==> src/rtl/bram_line_reader.sv <==
// Reads a run of 32-bit words from the scanline RAM and streams them out as
// four 8-bit pixels each (low byte first) over a ready/valid handshake.
module bram_line_reader (
    input  logic        clock,
    input  logic        reset,
    input  logic        start,
    input  logic [8:0]  base_addr,
    input  logic [8:0]  word_count,
    output logic        ram_en,
    output logic [8:0]  ram_addr,
    input  logic [31:0] ram_data,
    output logic [7:0]  pix_data,
    output logic        pix_valid,
    input  logic        pix_ready,
    output logic        busy,
    output logic        done
);

    typedef enum logic [1:0] {S_IDLE, S_FETCH, S_DRAIN} state_t;

    state_t           state_q, state_d;
    logic [9:0]       rem_q, rem_d;
    logic [8:0]       addr_q, addr_d;
    logic             ren_q, ren_d;
    logic             vpipe_q, vpipe_d;
    logic [1:0][31:0] fifo_q, fifo_d;
    logic             wptr_q, wptr_d;
    logic             rptr_q, rptr_d;
    logic [1:0]       fcnt_q, fcnt_d;
    logic [31:0]      sh_q, sh_d;
    logic [1:0]       idx_q, idx_d;
    logic             pv_q, pv_d;
    logic             done_q, done_d;

    logic       accept;
    logic       load;
    logic       last_pix;
    logic [2:0] occ;

    always_comb begin
        state_d  = state_q;
        rem_d    = rem_q;
        addr_d   = addr_q;
        ren_d    = 1'b0;
        vpipe_d  = ren_q;
        fifo_d   = fifo_q;
        wptr_d   = wptr_q;
        rptr_d   = rptr_q;
        sh_d     = sh_q;
        idx_d    = idx_q;
        pv_d     = pv_q;
        done_d   = 1'b0;

        accept   = pv_q && pix_ready;
        // Buffered words plus reads still travelling through the RAM pipeline.
        occ      = {1'b0, fcnt_q} + {2'b00, ren_q} + {2'b00, vpipe_q};
        load     = (fcnt_q != 2'd0) && (!pv_q || (accept && idx_q == 2'd3));
        last_pix = (state_q == S_DRAIN) && accept && (idx_q == 2'd3)
                   && (fcnt_q == 2'd0) && !ren_q && !vpipe_q;

        case (state_q)
            S_IDLE: begin
                if (start) begin
                    if (word_count == 9'd0) begin
                        done_d = 1'b1;
                    end else begin
                        ren_d   = 1'b1;
                        addr_d  = base_addr;
                        rem_d   = {1'b0, word_count} - 10'd1;
                        state_d = S_FETCH;
                    end
                end
            end
            S_FETCH: begin
                if (rem_q == 10'd0) begin
                    state_d = S_DRAIN;
                end else if (occ < 3'd2) begin
                    ren_d  = 1'b1;
                    addr_d = addr_q + 9'd1;
                    rem_d  = rem_q - 10'd1;
                end
            end
            S_DRAIN: begin
                if (last_pix) begin
                    state_d = S_IDLE;
                    done_d  = 1'b1;
                end
            end
            default: state_d = S_IDLE;
        endcase

        if (vpipe_q) begin
            fifo_d[wptr_q] = ram_data;
            wptr_d         = ~wptr_q;
        end
        if (load) begin
            rptr_d = ~rptr_q;
        end
        fcnt_d = fcnt_q + {1'b0, vpipe_q} - {1'b0, load};

        if (load) begin
            sh_d  = fifo_q[rptr_q];
            idx_d = 2'd0;
            pv_d  = 1'b1;
        end else if (accept) begin
            sh_d  = {8'h00, sh_q[31:8]};
            idx_d = idx_q + 2'd1;
            if (idx_q == 2'd3) begin
                pv_d = 1'b0;
            end
        end
    end

    always_ff @(posedge clock) begin
        if (!reset) begin
            state_q <= S_IDLE;
            rem_q   <= '0;
            addr_q  <= '0;
            ren_q   <= 1'b0;
            vpipe_q <= 1'b0;
            fifo_q  <= '0;
            wptr_q  <= 1'b0;
            rptr_q  <= 1'b0;
            fcnt_q  <= '0;
            sh_q    <= '0;
            idx_q   <= '0;
            pv_q    <= 1'b0;
            done_q  <= 1'b0;
        end else begin
            state_q <= state_d;
            rem_q   <= rem_d;
            addr_q  <= addr_d;
            ren_q   <= ren_d;
            vpipe_q <= vpipe_d;
            fifo_q  <= fifo_d;
            wptr_q  <= wptr_d;
            rptr_q  <= rptr_d;
            fcnt_q  <= fcnt_d;
            sh_q    <= sh_d;
            idx_q   <= idx_d;
            pv_q    <= pv_d;
            done_q  <= done_d;
        end
    end

    assign ram_en    = ren_q;
    assign ram_addr  = addr_q;
    assign pix_data  = sh_q[7:0];
    assign pix_valid = pv_q;
    assign done      = done_q;
    assign busy      = (state_q != S_IDLE) || done_q;

endmodule
==> config.mk <==
export PLATFORM = ihp-sg13g2
export DESIGN_NAME = bram_line_reader
export DESIGN_NICKNAME = d
export VERILOG_FILES = /design/src/rtl/bram_line_reader.sv
export SDC_FILE = /design/constraint.sdc
export NUM_CORES = 1
export LEC_CHECK = 0
export BUFFER_PORTS_ARGS = -buffer_cell sg13g2_buf_2
export CAP_MARGIN = 20
export CORE_ASPECT_RATIO = 0.75
export CORE_MARGIN = 22
export CORE_UTILIZATION = 54
export CTS_CLUSTER_DIAMETER = 50
export DETAILED_ROUTE_END_ITERATION = 16
export GPL_TIMING_DRIVEN = 1
export PLACE_DENSITY_LB_ADDON = 0.3
export SYNTH_ARGS = -nofsm -noshare
export SYNTH_HDL_FRONTEND = slang
export SYNTH_SLANG_ARGS = --single-unit
export TNS_END_PERCENT = 1
==> constraint.sdc <==
create_clock -name clock -period 2.3 [get_ports clock]
set_clock_uncertainty 0.05 [all_clocks]
set_input_delay 0.23 -clock clock [delete_from_list [all_inputs] [get_ports clock]]
set_output_delay 0.23 -clock clock [all_outputs]
set_load 0.01 [all_outputs]
==> impl_results.md, run 1 <==
- Path depth of the worst reg2reg path: 7
- Failing checks: max-fanout violations
- Final weighted congestion in routability-driven placement: 0.500
- Kind of launch point of the worst setup path: flip-flop
- Die width: 218 um
- Leakage Power: 0.528 uW
- Aggregate global routing overflow: 0
- Maximum clock insertion buffer count: 3
- Share of the synthesized netlist area taken by xor and xnor gates: 0.714%
- Multiplexer share of the synthesized area: 14.3%
- Metal3 WL post-DR: 10,200 um
- Final period util: 71.3%
- Highest routing layer actually used: Metal5
- Number of buffer and inverter instances along the worst setup path: 1
- Total Neg Setup Slack: 0 ps
- Hold Path Sink: fifo_q[40]$_SDFFE_PN0P_
- Cts bufs inserted: 49
- Max-fanout violation count: 1
- Drt wl/cell: 24.4 um
- Number of detailed-routing iterations run before antenna repair: 4
- Routed vias/inst: 5.69
- Final instance area: 15,600 sq um
- Sinks on the clock net: 127
- Run status: complete, but fails checks
- Arrival time at the worst endpoint: 1820 ps
- Number of standard cells after synthesis: 705
- Count of vias placed by the detailed router: 5,563
- Sequence of cells on the critical path: nand2b_2 > buf_1 > mux2_1 > or4_1 > or2_1 > xor2_1 > o21ai_1
- Complex-gate fraction of the synthesized area: 10.2%
- Crit path time final: 1640 ps
- Combinational family with the most area after synthesis: simple AND/OR/NAND/NOR gates
- First-pass GRT wire length: 39,000 um
- IR drop worst, VDD: 0.00504 V
- CTS tree: done
- Critical-path maximum fanout: 8
- Worst path max stage delay: 270 ps
- Kind of capture point of the worst setup path: flip-flop
- Number of buffers inserted by port buffering: 74
- Metal4 Wirelength: 549 um
- Share of synthesized cell area in and, or, nand and nor gates: 18.5%
- Starting Density: 54.8%
- Top cells by area, synth: sg13g2_dfrbpq_1 51%, sg13g2_mux2_1 14%, sg13g2_a21oi_1 6.4%
- Sequential-to-total area share from yosys stat: 51.0%
- Fraction of synthesized cell area taken by the top area cell type: 51.0%
- Max-cap violations: 0
- Cell depth of the worst min-delay path: 3
- Share of final-layout standard cells stronger than drive strength 1: 13.3%
- Vertical die dimension: 174 um
- Layout Area Growth over Synthesis: 28.0%
- Hold wc startpoint: ram_data[8]
- Count of H-tree levels built during CTS: 5
- Clock transition at the registers of the reported paths: 20 ps
- Clock insertion delay at the later pin of the skew report: 360 ps
- Number of hold violations in the final report: 0
- Area enclosed by the die boundary: 37,900 sq um
- Path class of the lowest-slack min-delay path: in -> reg
- Class of the most critical setup path: reg -> reg
- Slew margin rel.: 83.3%
- Register bit total from synthesis: 127
- Area of the mapped netlist: 12,200 sq um
- Maximum number of pins on one net before global-route repair: 17
- Count of final setup violators: 0
- Number of max-slew violations in the final report: 0
- DRC violation count after routing: 0
- Critical-path cell with the highest stage delay: sg13g2_mux2_1
- Count of instances resized after the clock tree is built: 0
- Slew at the pin with the worst max-slew slack: 418 ps
- Total cell area at the placement stage: 13,700 sq um
- Final WL: 23,800 um
- Leading area contributor after synthesis: sg13g2_dfrbpq_1
- ANT nets after route: 0
- Kind of cell adding the most delay to the critical path: simple AND/OR/NAND/NOR gates
- Placeable core area: 22,300 sq um
- Setup repair after global routing missed its margin: false
- Antenna violations before repair: 0
- Fmax: 609 MHz
- Vias in the first global route: 5,964
- Wire length the detailed router placed on Metal2: 13,000 um
- Distinct cells, synth: 32
- Antenna cell count: 0
- Cell at the root of the clock tree: sg13g2_buf_8
- Number of nets in the layout: 1,033
- Reg-to-reg startpoint: state_q[1]$_SDFFE_PN0P_
- GRT Overall Usage: 8.70%
- R2R Path End: rem_q[8]$_SDFFE_PN0P_
- Post-synthesis area per instance: 17.3 sq um
- Required time at the worst-slack endpoint: 2480 ps
- Leading register cell type out of synthesis: sg13g2_dfrbpq_1
- Power per Cell Area: 432 nW/um^2
- Ys Warns: 1
- Top Ports: 75
- Floorplan row count: 34
- Number of DRC markers after the initial detailed-route iteration: 322
- Register-to-Register Setup Slack: 660 ps
- Well tap count: 0
- Half-perimeter wire length after placement: 18,100 um
==> how the worst max path moves through the flow <==
| stage | from | endpoint | slack (ps) | cells after the start |
|---|---|---|---|---|
| CTS | idx_q[0]$_SDFFE_PP0P_ | sh_q[23]$_SDFFE_PN0P_ | 660 | 8 |
| global route | idx_q[0]$_SDFFE_PP0P_ | sh_q[23]$_SDFFE_PN0P_ | 510 | 8 |
| finish | state_q[1]$_SDFFE_PN0P_ | rem_q[8]$_SDFFE_PN0P_ | 660 | 7 |
| global placement | word_count[0] | rem_q[4]$_SDFFE_PN0P_ | 620 | 9 |
| detailed placement | word_count[3] | rem_q[4]$_SDFFE_PN0P_ | 520 | 9 |
| floorplan | word_count[3] | ram_addr[7]$_SDFFE_PN0P_ | 990 | 9 |
==> metal layers <==
layer   vias to the layer above  GRT usage [%]
Metal2                     2511           22.6
Metal3                      105           13.3
Metal5                        -              0
Metal4                        4         0.0117
Metal1                     2943              -
==> timing repair <==
item                                   CTS  global route
hold buffers                            21             3
setup buffers                            0             0
endpoints found under the hold margin   21             3
==> cell usage in the layout (no fill, tap or decap), drive strengths merged <==
cell type / n
nor4: 3
nand2: 99
dfrbpq: 127
a22oi: 10
nand3b: 2
or3: 4
nand3: 42
xnor2: 2
inv: 11
or4: 3
or2: 11
nand2b: 7
xor2: 4
and3: 3
and2: 41
mux2: 96
o21ai: 31
nor3: 11
buf: 191
nor2b: 4
nor2: 31
dlygate4sd3: 24
tiehi: 127
a21oi: 86
and4: 3
a221oi: 5
==> cell families (layout without fill, tap and decap cells) <==
family / count (synthesis) / in the layout
xor+xnor: 6 / 6
simple gates: 264 / 264
compound gates: 132 / 132
buf+inv: 79 / 226
flops: 127 / 127
mux: 96 / 96
other cells: 1 / 127
==> metrics by stage <==
stage | hold slack, ps | instances | setup WS (ps) | util (%) | total power (uW)
detailed placement | 232 | 904 | 516 | 61.6 | 3860
global placement | 222 | 904 | 618 | 61.6 | 3840
global route | 3.18 | 978 | 513 | 70.1 | 6960
CTS | 0.678 | 975 | 665 | 69.9 | 6750
floorplan | 202 | 831 | 986 | - | 3690
finish | 20.3 | 978 | 659 | 70.1 | 6740
==> where the power goes <==
group | internal, uW | total (uW) | switching [uW]
combinational | 300 | 662 | 362
clock | 2060 | 2870 | 814
sequential | 3140 | 3210 | 65.0
total | 5500 | 6740 | 1240
==> cells in the mapped netlist (3+ instances only) <==
master	number
sg13g2_nor2b_1	4
sg13g2_and4_1	3
sg13g2_a221oi_1	5
sg13g2_nand2b_1	6
sg13g2_and3_1	3
sg13g2_inv_1	10
sg13g2_or2_1	11
sg13g2_buf_1	54
sg13g2_nand2_1	98
sg13g2_xor2_1	4
sg13g2_nor2_1	31
sg13g2_buf_2	10
sg13g2_dfrbpq_1	127
sg13g2_or4_1	3
sg13g2_a21oi_1	86
sg13g2_nand3_1	42
sg13g2_buf_8	3
sg13g2_or3_1	4
sg13g2_mux2_1	96
sg13g2_and2_1	41
sg13g2_a22oi_1	10
sg13g2_nor3_1	10
sg13g2_o21ai_1	31
==> sequential cells by signal, summed over array words and instances (netlist names), 2 cells and up <==
signal / cells
fifo_q: 64
idx_q: 2
rem_q: 10
fcnt_q: 2
state_q: 2
sh_q: 32
ram_addr: 9
==> area by class of cell <==
cell class	instances	area, sq um
Clock buffer	49	1500
Clock inverter	1	5.44
Fill cell	1002	6660
Inverter	10	54.4
Multi-Input combinational cell	498	5330
Sequential cell	127	6220
Tie cell	127	922
Timing Repair Buffer	166	1570
==> worst min-delay path, stage by stage <==
cell	delay, ps
sg13g2_buf_2	70
sg13g2_nand3_1	50
sg13g2_a21oi_1	50
No activity file was read; power rests on OpenSTA's default activity.
==> run 2, diff against run 1 <==
--- a/config.mk
+++ b/config.mk
@@ -9,7 +9,7 @@
 export CAP_MARGIN = 20
 export CORE_ASPECT_RATIO = 0.75
 export CORE_MARGIN = 22
-export CORE_UTILIZATION = 54
+export CORE_UTILIZATION = 53
 export CTS_CLUSTER_DIAMETER = 50
 export DETAILED_ROUTE_END_ITERATION = 16
 export GPL_TIMING_DRIVEN = 1
==> constraint.sdc (replaced) <==
create_clock -name clock -period 1.5 [get_ports clock]
set_clock_uncertainty 0.05 [all_clocks]
set_input_delay 0.15 -clock clock [delete_from_list [all_inputs] [get_ports clock]]
set_output_delay 0.15 -clock clock [all_outputs]
set_load 0.01 [all_outputs]
==> run 2 against run 1 <==
Net effect: the run still ends with max-fanout violations unresolved; maximum frequency up 19%; total power up 54%; register-to-register slack worse by 540 ps; non-clock buffer count up 30; via count up 1.7%; worst hold slack better by 2.5 ps; setup slack worse by 540 ps; cell area up 2.3%.
==> impl_results.md, run 2 (synthesis gave the netlist of run 1 again) <==
- Starting Density: 54.3% (was 54.8%)
- Floorplan row count: 34 (unchanged)
- Layout Area Growth over Synthesis: 30.9% (was 28.0%)
- IR drop worst, VDD: 0.0107 V (was 0.00504 V)
- Routed vias/inst: 5.62 (was 5.69)
- Count of vias placed by the detailed router: 5,660 (was 5,563)
- Failing checks: max-fanout violations (unchanged)
- Aggregate global routing overflow: 0 (unchanged)
- Number of DRC markers after the initial detailed-route iteration: 253 (was 322)
- Maximum number of pins on one net before global-route repair: 17 (unchanged)
- Power per Cell Area: 652 nW/um^2 (was 432 nW/um^2)
- Cell at the root of the clock tree: sg13g2_buf_8 (unchanged)
- Slew margin rel.: 90.3% (was 83.3%)
- Number of hold violations in the final report: 0 (unchanged)
- Count of H-tree levels built during CTS: 5 (unchanged)
- First-pass GRT wire length: 39,300 um (was 39,000 um)
- Crit path time final: 1380 ps (was 1640 ps)
- Final Power: 10,400 uW (was 6740 uW)
- Number of max-slew violations in the final report: 0 (unchanged)
- Max FFs per register: 64 (unchanged)
- Drt wl/cell: 24.0 um (was 24.4 um)
- Maximum clock insertion buffer count: 3 (unchanged)
- Reg-to-reg startpoint: rem_q[9]$_SDFFE_PN0P_ (was state_q[1]$_SDFFE_PN0P_)
- Kind of capture point of the worst setup path: flip-flop (unchanged)
- Path depth of the worst reg2reg path: 7 (unchanged)
- Final WL: 24,200 um (was 23,800 um)
- Max-fanout violation count: 1 (unchanged)
- Count of final setup violators: 0 (unchanged)
- Total Neg Setup Slack: 0 ps (unchanged)
- First element of the critical path: rem_q[9]$_SDFFE_PN0P_ (was state_q[1]$_SDFFE_PN0P_)
- Final period util: 92.1% (was 71.3%)
- Setup repair after global routing missed its margin: false (unchanged)
- Antenna violations before repair: 0 (unchanged)
- ANT nets after route: 0 (unchanged)
- Final-layout worst hold slack: 22.7 ps (was 20.3 ps)
- Final Worst Setup Slack: 118 ps (was 659 ps)
- DRC violation count after routing: 0 (unchanged)
- Half-perimeter wire length after placement: 18,600 um (was 18,100 um)
- Leading cell types in the layout, fill and taps excluded: 127 x sg13g2_dfrbpq_1, 127 x sg13g2_tiehi, 98 x sg13g2_nand2_1 (unchanged)
- Cell depth of the worst min-delay path: 4 (was 3)
- Max-cap violations: 0 (unchanged)
- Most flops, register: fifo_q (unchanged)
- Arrival time at the worst endpoint: 1560 ps (was 1820 ps)
- Fill cells: 1,006 (was 1,002)
- Number of detailed-routing iterations run before antenna repair: 4 (unchanged)
- Share of final-layout standard cells stronger than drive strength 1: 13.2% (was 13.3%)
- Class of the most critical setup path: reg -> reg (unchanged)
- Vias in the first global route: 6,031 (was 5,964)
- Number of buffers inserted by port buffering: 74 (unchanged)
- Register-to-Register Setup Slack: 120 ps (was 660 ps)
- Required time at the worst-slack endpoint: 1670 ps (was 2480 ps)
- Sinks on the clock net: 127 (unchanged)
- Vertical die dimension: 175 um (was 174 um)
- Fmax: 724 MHz (was 609 MHz)
- CTS tree: done (unchanged)
- Path class of the lowest-slack min-delay path: in -> reg (unchanged)
- Slew at the pin with the worst max-slew slack: 244 ps (was 418 ps)
- Clock insertion delay at the later pin of the skew report: 370 ps (was 360 ps)
- Run status: complete, but fails checks (unchanged)
- R2R Path End: ram_addr[7]$_SDFFE_PN0P_ (was rem_q[8]$_SDFFE_PN0P_)
- Kind of launch point of the worst setup path: flip-flop (unchanged)
- Leading registers by flop count: fifo_q (64), sh_q (32), rem_q (10) (unchanged)
- Well tap count: 0 (unchanged)
- Cts bufs inserted: 49 (unchanged)
- Hold Path Sink: ram_addr[3]$_SDFFE_PN0P_ (was fifo_q[40]$_SDFFE_PN0P_)
- Placeable core area: 22,500 sq um (was 22,300 sq um)
- Top Ports: 75 (unchanged)
- Clock transition at the registers of the reported paths: 20 ps (about the same)
- Utilization of the core after routing: 71.1% (was 70.1%)
- GRT Overall Usage: 8.71% (was 8.70%)
- Area enclosed by the die boundary: 38,400 sq um (was 37,900 sq um)
- Leakage Power: 0.521 uW (was 0.528 uW)
- Final weighted congestion in routability-driven placement: 0.504 (was 0.500)
- Die width: 219 um (was 218 um)
- Hold wc startpoint: base_addr[3] (was ram_data[8])
- Antenna cell count: 0 (unchanged)
- Critical-path maximum fanout: 8 (unchanged)
- Number of nets in the layout: 1,063 (was 1,033)
- Post-Place Setup Slack: 94.0 ps (was 516 ps)
## run 2: area by class of cell
type                    instances  area (sq um)  area share [%]
flip-flops and latches        127          6220            39.0
multi-input cells             498          5330            33.4
repair buffers                196          1930            12.1
clock buffers                  49          1500            9.42
tie cells                     127           922            5.77
inverters                      10          54.4           0.341
clock inverters                 1          5.44          0.0341
## run 2: critical path, stage by stage, from the launching register on
cell and delay (ps):
sg13g2_dfrbpq_1 170, sg13g2_or4_1 230, sg13g2_nor4_2 190, sg13g2_or3_1 170, sg13g2_and2_2 170, sg13g2_buf_8 110, sg13g2_o21ai_1 70, sg13g2_a21oi_1 100
## run 2: routing by layer
metal	global-route usage [%]	vias up	wire length, um
Metal4	0	2	389
Metal5	0	-	33
Metal2	21.2	2579	12700
Metal1	-	3003	-
Metal3	14.4	76	11000
## run 2: stage by stage
| step | std cells | area [sq um] |
|---|---|---|
| 5_1_grt | 1008 | 16000 |
| 3_3_place_gp | 922 | 13900 |
| 4_1_cts | 1007 | 15900 |
| 3_5_place_dp | 922 | 13900 |
| 2_1_floorplan | 831 | 13100 |
| 6_report | 1008 | 16000 |
## run 2: worst max path at each step
stage	end	slack, ps	cells past startpoint
5_1_grt	ram_addr[1]$_SDFFE_PN0P_	20	6
4_1_cts	rem_q[1]$_SDFFE_PN0P_	90	7
2_1_floorplan	rem_q[8]$_SDFFE_PN0P_	190	8
3_5_place_dp	ram_addr[7]$_SDFFE_PN0P_	90	7
6_report	ram_addr[7]$_SDFFE_PN0P_	120	7
3_3_place_gp	rem_q[1]$_SDFFE_PN0P_	150	8
## run 2: what timing repair did
action                                  4_1_cts  5_1_grt
endpoints found under the setup margin        0        4
setup buffers                                 0        0
hold endpoints to repair                     50        1
hold buffers                                 35        1
gates resized for setup                       0        2
## run 2: power by group
group	total [uW]	switching [uW]	internal [uW]
Sequential	4910	94.8	4820
Combinational	1090	581	512
Clock	4400	1240	3160
Total	10400	1920	8490
==> run 3, diff against run 2 <==
--- a/config.mk
+++ b/config.mk
@@ -5,13 +5,14 @@
 export SDC_FILE = /design/constraint.sdc
 export NUM_CORES = 1
 export LEC_CHECK = 0
-export BUFFER_PORTS_ARGS = -buffer_cell sg13g2_buf_2
 export CAP_MARGIN = 20
 export CORE_ASPECT_RATIO = 0.75
 export CORE_MARGIN = 22
-export CORE_UTILIZATION = 53
+export CORE_UTILIZATION = 54
+export CTS_BUF_LIST = sg13g2_buf_4
 export CTS_CLUSTER_DIAMETER = 50
 export DETAILED_ROUTE_END_ITERATION = 16
+export DONT_BUFFER_PORTS = 1
 export GPL_TIMING_DRIVEN = 1
 export PLACE_DENSITY_LB_ADDON = 0.3
 export SYNTH_ARGS = -nofsm -noshare
==> constraint.sdc (replaced) <==
create_clock -name clock -period 1.72 [get_ports clock]
set_clock_uncertainty 0.05 [all_clocks]
set_input_delay 0.172 -clock clock [delete_from_list [all_inputs] [get_ports clock]]
set_output_delay 0.172 -clock clock [all_outputs]
set_load 0.01 [all_outputs]
==> run 3 against run 2 <==
Net effect: the flow still finishes with violations (max-fanout violations); register-to-register slack worse by 110 ps; maximum frequency fell by 19%; sequential cell count unchanged; global-route usage is 0.053 points lower; worst hold slack lost 1.4 ps; critical path type unchanged; critical endpoint is now state_q[1]$_SDFFE_PN0P_; largest power group unchanged; highest routed layer is now Metal4.
==> impl_results.md, run 3 (synthesis gave the netlist of run 1 again) <==
- Top Ports: 75 (unchanged)
- Metal3 WL post-DR: 10,600 um (was 11,000 um)
- Share of final-layout standard cells stronger than drive strength 1: 6.87% (was 13.2%)
- Number of DRC markers after the initial detailed-route iteration: 288 (was 253)
- Setup repair after global routing missed its margin: true (was false)
- Placeable core area: 22,300 sq um (was 22,500 sq um)
- Cell depth of the worst min-delay path: 3 (was 4)
- Most frequent standard cell in the layout excluding fill and tap cells: sg13g2_tiehi
- Clock insertion delay at the later pin of the skew report: 370 ps (about the same)
- Class of the most critical setup path: reg -> reg (unchanged)
- Area enclosed by the die boundary: 37,900 sq um (was 38,400 sq um)
- Final weighted congestion in routability-driven placement: 0.523 (was 0.504)
- R2R Path End: state_q[1]$_SDFFE_PN0P_ (was ram_addr[7]$_SDFFE_PN0P_)
- Aggregate global routing overflow: 0 (unchanged)
- Slew margin rel.: 85.3% (was 90.3%)
- Wire length the detailed router placed on Metal2: 13,000 um (was 12,700 um)
- Antenna cell count: 0 (unchanged)
- Count of placed standard cells in the final layout, fillers left out: 961 (was 1,008)
- Arrival time at the worst endpoint: 1910 ps (was 1560 ps)
- Most flops, register: fifo_q (unchanged)
- Layout Area Growth over Synthesis: 22.9% (was 30.9%)
- Critical-path maximum fanout: 8 (unchanged)
- GRT Overall Usage: 8.66% (was 8.71%)
- Antenna violations before repair: 0 (unchanged)
- Final WL: 24,600 um (was 24,200 um)
- Reg-to-reg startpoint: state_q[0]$_SDFFE_PN0P_ (was rem_q[9]$_SDFFE_PN0P_)
- Well tap count: 0 (unchanged)
- Cts bufs inserted: 49 (unchanged)
- IR drop worst, VDD: 0.00764 V (was 0.0107 V)
- Leading registers by flop count: fifo_q (64), sh_q (32), rem_q (10) (unchanged)
- Slew at the pin with the worst max-slew slack: 369 ps (was 244 ps)
- Number of buffers inserted by port buffering: 0 (was 74)
- Leakage Power: 0.541 uW (was 0.521 uW)
- Register-to-Register Setup Slack: 9 ps (was 120 ps)
- DRC violation count after routing: 0 (unchanged)
- Kind of launch point of the worst setup path: flip-flop (unchanged)
- Count of vias placed by the detailed router: 5,579 (was 5,660)
- Drt wl/cell: 25.6 um (was 24.0 um)
- Kind of capture point of the worst setup path: flip-flop (unchanged)
- Number of hold violations in the final report: 0 (unchanged)
- Clock transition at the registers of the reported paths: 40 ps (was 20 ps)
- Metal4 Wirelength: 1010 um (was 389 um)
- Die width: 218 um (was 219 um)
- Fmax: 585 MHz (was 724 MHz)
- Number of cells in the design after placement: 833 (was 922)
- Post-Place Setup Slack: 161 ps (was 94.0 ps)
- Count of final setup violators: 0 (unchanged)
- Cell at the root of the clock tree: sg13g2_buf_4 (was sg13g2_buf_8)
- CTS tree: done (unchanged)
- Vertical die dimension: 174 um (was 175 um)
- Max-fanout violation count: 1 (unchanged)
- Final period util: 99.5% (was 92.1%)
- Number of detailed-routing iterations run before antenna repair: 4 (unchanged)
- First-pass GRT wire length: 38,800 um (was 39,300 um)
- Run status: complete, but fails checks (unchanged)
- Routed vias/inst: 5.81 (was 5.62)
- Path depth of the worst reg2reg path: 7 (unchanged)
- Path class of the lowest-slack min-delay path: in -> reg (unchanged)
- Maximum number of pins on one net before global-route repair: 30 (was 17)
- Number of max-slew violations in the final report: 0 (unchanged)
- Crit path time final: 1710 ps (was 1380 ps)
- Power per Cell Area: 470 nW/um^2 (was 652 nW/um^2)
- Max FFs per register: 64 (unchanged)
- Required time at the worst-slack endpoint: 1920 ps (was 1670 ps)
- Half-perimeter wire length after placement: 17,700 um (was 18,600 um)
- Count of H-tree levels built during CTS: 5 (unchanged)
- Leading cell types in the layout, fill and taps excluded: 127 x sg13g2_tiehi, 126 x sg13g2_dfrbpq_1, 98 x sg13g2_nand2_1 (was 127 x sg13g2_dfrbpq_1, 127 x sg13g2_tiehi, 98 x sg13g2_nand2_1)
- Final Worst Setup Slack: 9.18 ps (was 118 ps)
- Fill cells: 1,059 (was 1,006)
- Hold Path Sink: ram_addr[8]$_SDFFE_PN0P_ (was ram_addr[3]$_SDFFE_PN0P_)
- Floorplan row count: 34 (unchanged)
- Maximum clock insertion buffer count: 3 (unchanged)
- Starting Density: 54.8% (was 54.3%)
- Vias in the first global route: 5,826 (was 6,031)
- Number of nets in the layout: 1,016 (was 1,063)
- ANT nets after route: 0 (unchanged)
- Final Power: 7040 uW (was 10,400 uW)
- Failing checks: max-fanout violations (unchanged)
- Hold wc startpoint: base_addr[8] (was base_addr[3])
- Max-cap violations: 0 (unchanged)
- Sinks on the clock net: 127 (unchanged)
run 3: report_power, final:
part	internal, uW	switching, uW
sequential	4190	104
combinational	429	478
clock	1040	801
run 3: what timing repair did:
action                                  CTS  global route
setup buffers                             0             6
gates resized for setup                   0             4
hold buffers                             66             2
endpoints found under the setup margin    0             7
endpoints found under the hold margin    89             2
run 3: area by class of cell:
| cell class | instances | area, sq um | area share (%) |
|---|---|---|---|
| Tie cell | 127 | 922 | 6.15 |
| Timing Repair Buffer | 149 | 1740 | 11.6 |
| Clock buffer | 49 | 711 | 4.75 |
| Clock inverter | 1 | 5.44 | 0.0363 |
| Sequential cell | 127 | 6220 | 41.5 |
| Inverter | 10 | 54.4 | 0.363 |
| Multi-Input combinational cell | 498 | 5330 | 35.6 |
run 3: per-layer routing:
metal | GRT usage, % | part of all wire [%]
Metal2 | 22.3 | 53
Metal3 | 13.3 | 43
Metal4 | 0.140 | 4.1
Metal5 | 0 | 0
run 3: how the worst max path moves through the flow:
stage / from / to / slack [ps] / depth (start not counted)
final: state_q[0]$_SDFFE_PN0P_ / state_q[1]$_SDFFE_PN0P_ / 9 / 7
after global routing: state_q[0]$_SDFFE_PN0P_ / state_q[1]$_SDFFE_PN0P_ / -80 / 7
after CTS: reset / fifo_q[35]$_SDFFE_PN0P_ / 10 / 6
after detailed placement: rem_q[4]$_SDFFE_PN0P_ / rem_q[5]$_SDFFE_PN0P_ / 160 / 7
after global placement: idx_q[0]$_SDFFE_PP0P_ / sh_q[4]$_SDFFE_PN0P_ / 240 / 7
after floorplan: state_q[1]$_SDFFE_PN0P_ / rem_q[8]$_SDFFE_PN0P_ / 410 / 8
run 3: metrics by stage:
| step | instance area (sq um) | util (%) | TNS (ps) | hold WS, ps |
|---|---|---|---|---|
| after global placement | 13100 | 58.7 | 0 | 215 |
| after CTS | 14900 | 66.8 | 0 | 0.881 |
| after global routing | 15000 | 67.3 | -92.5 | 4.71 |
| final | 15000 | 67.3 | 0 | 21.3 |
| after floorplan | 13100 | - | 0 | 202 |
| after detailed placement | 13100 | 58.7 | 0 | 239 |
run 3: critical path, cell delays in order, from the launching register on:
cell and delay, ps:
sg13g2_dfrbpq_1 220, sg13g2_buf_1 180, sg13g2_nor2b_1 260, sg13g2_buf_2 190, sg13g2_buf_1 110, sg13g2_nand2b_1 100, sg13g2_and3_1 100, sg13g2_dlygate4sd3_1 370
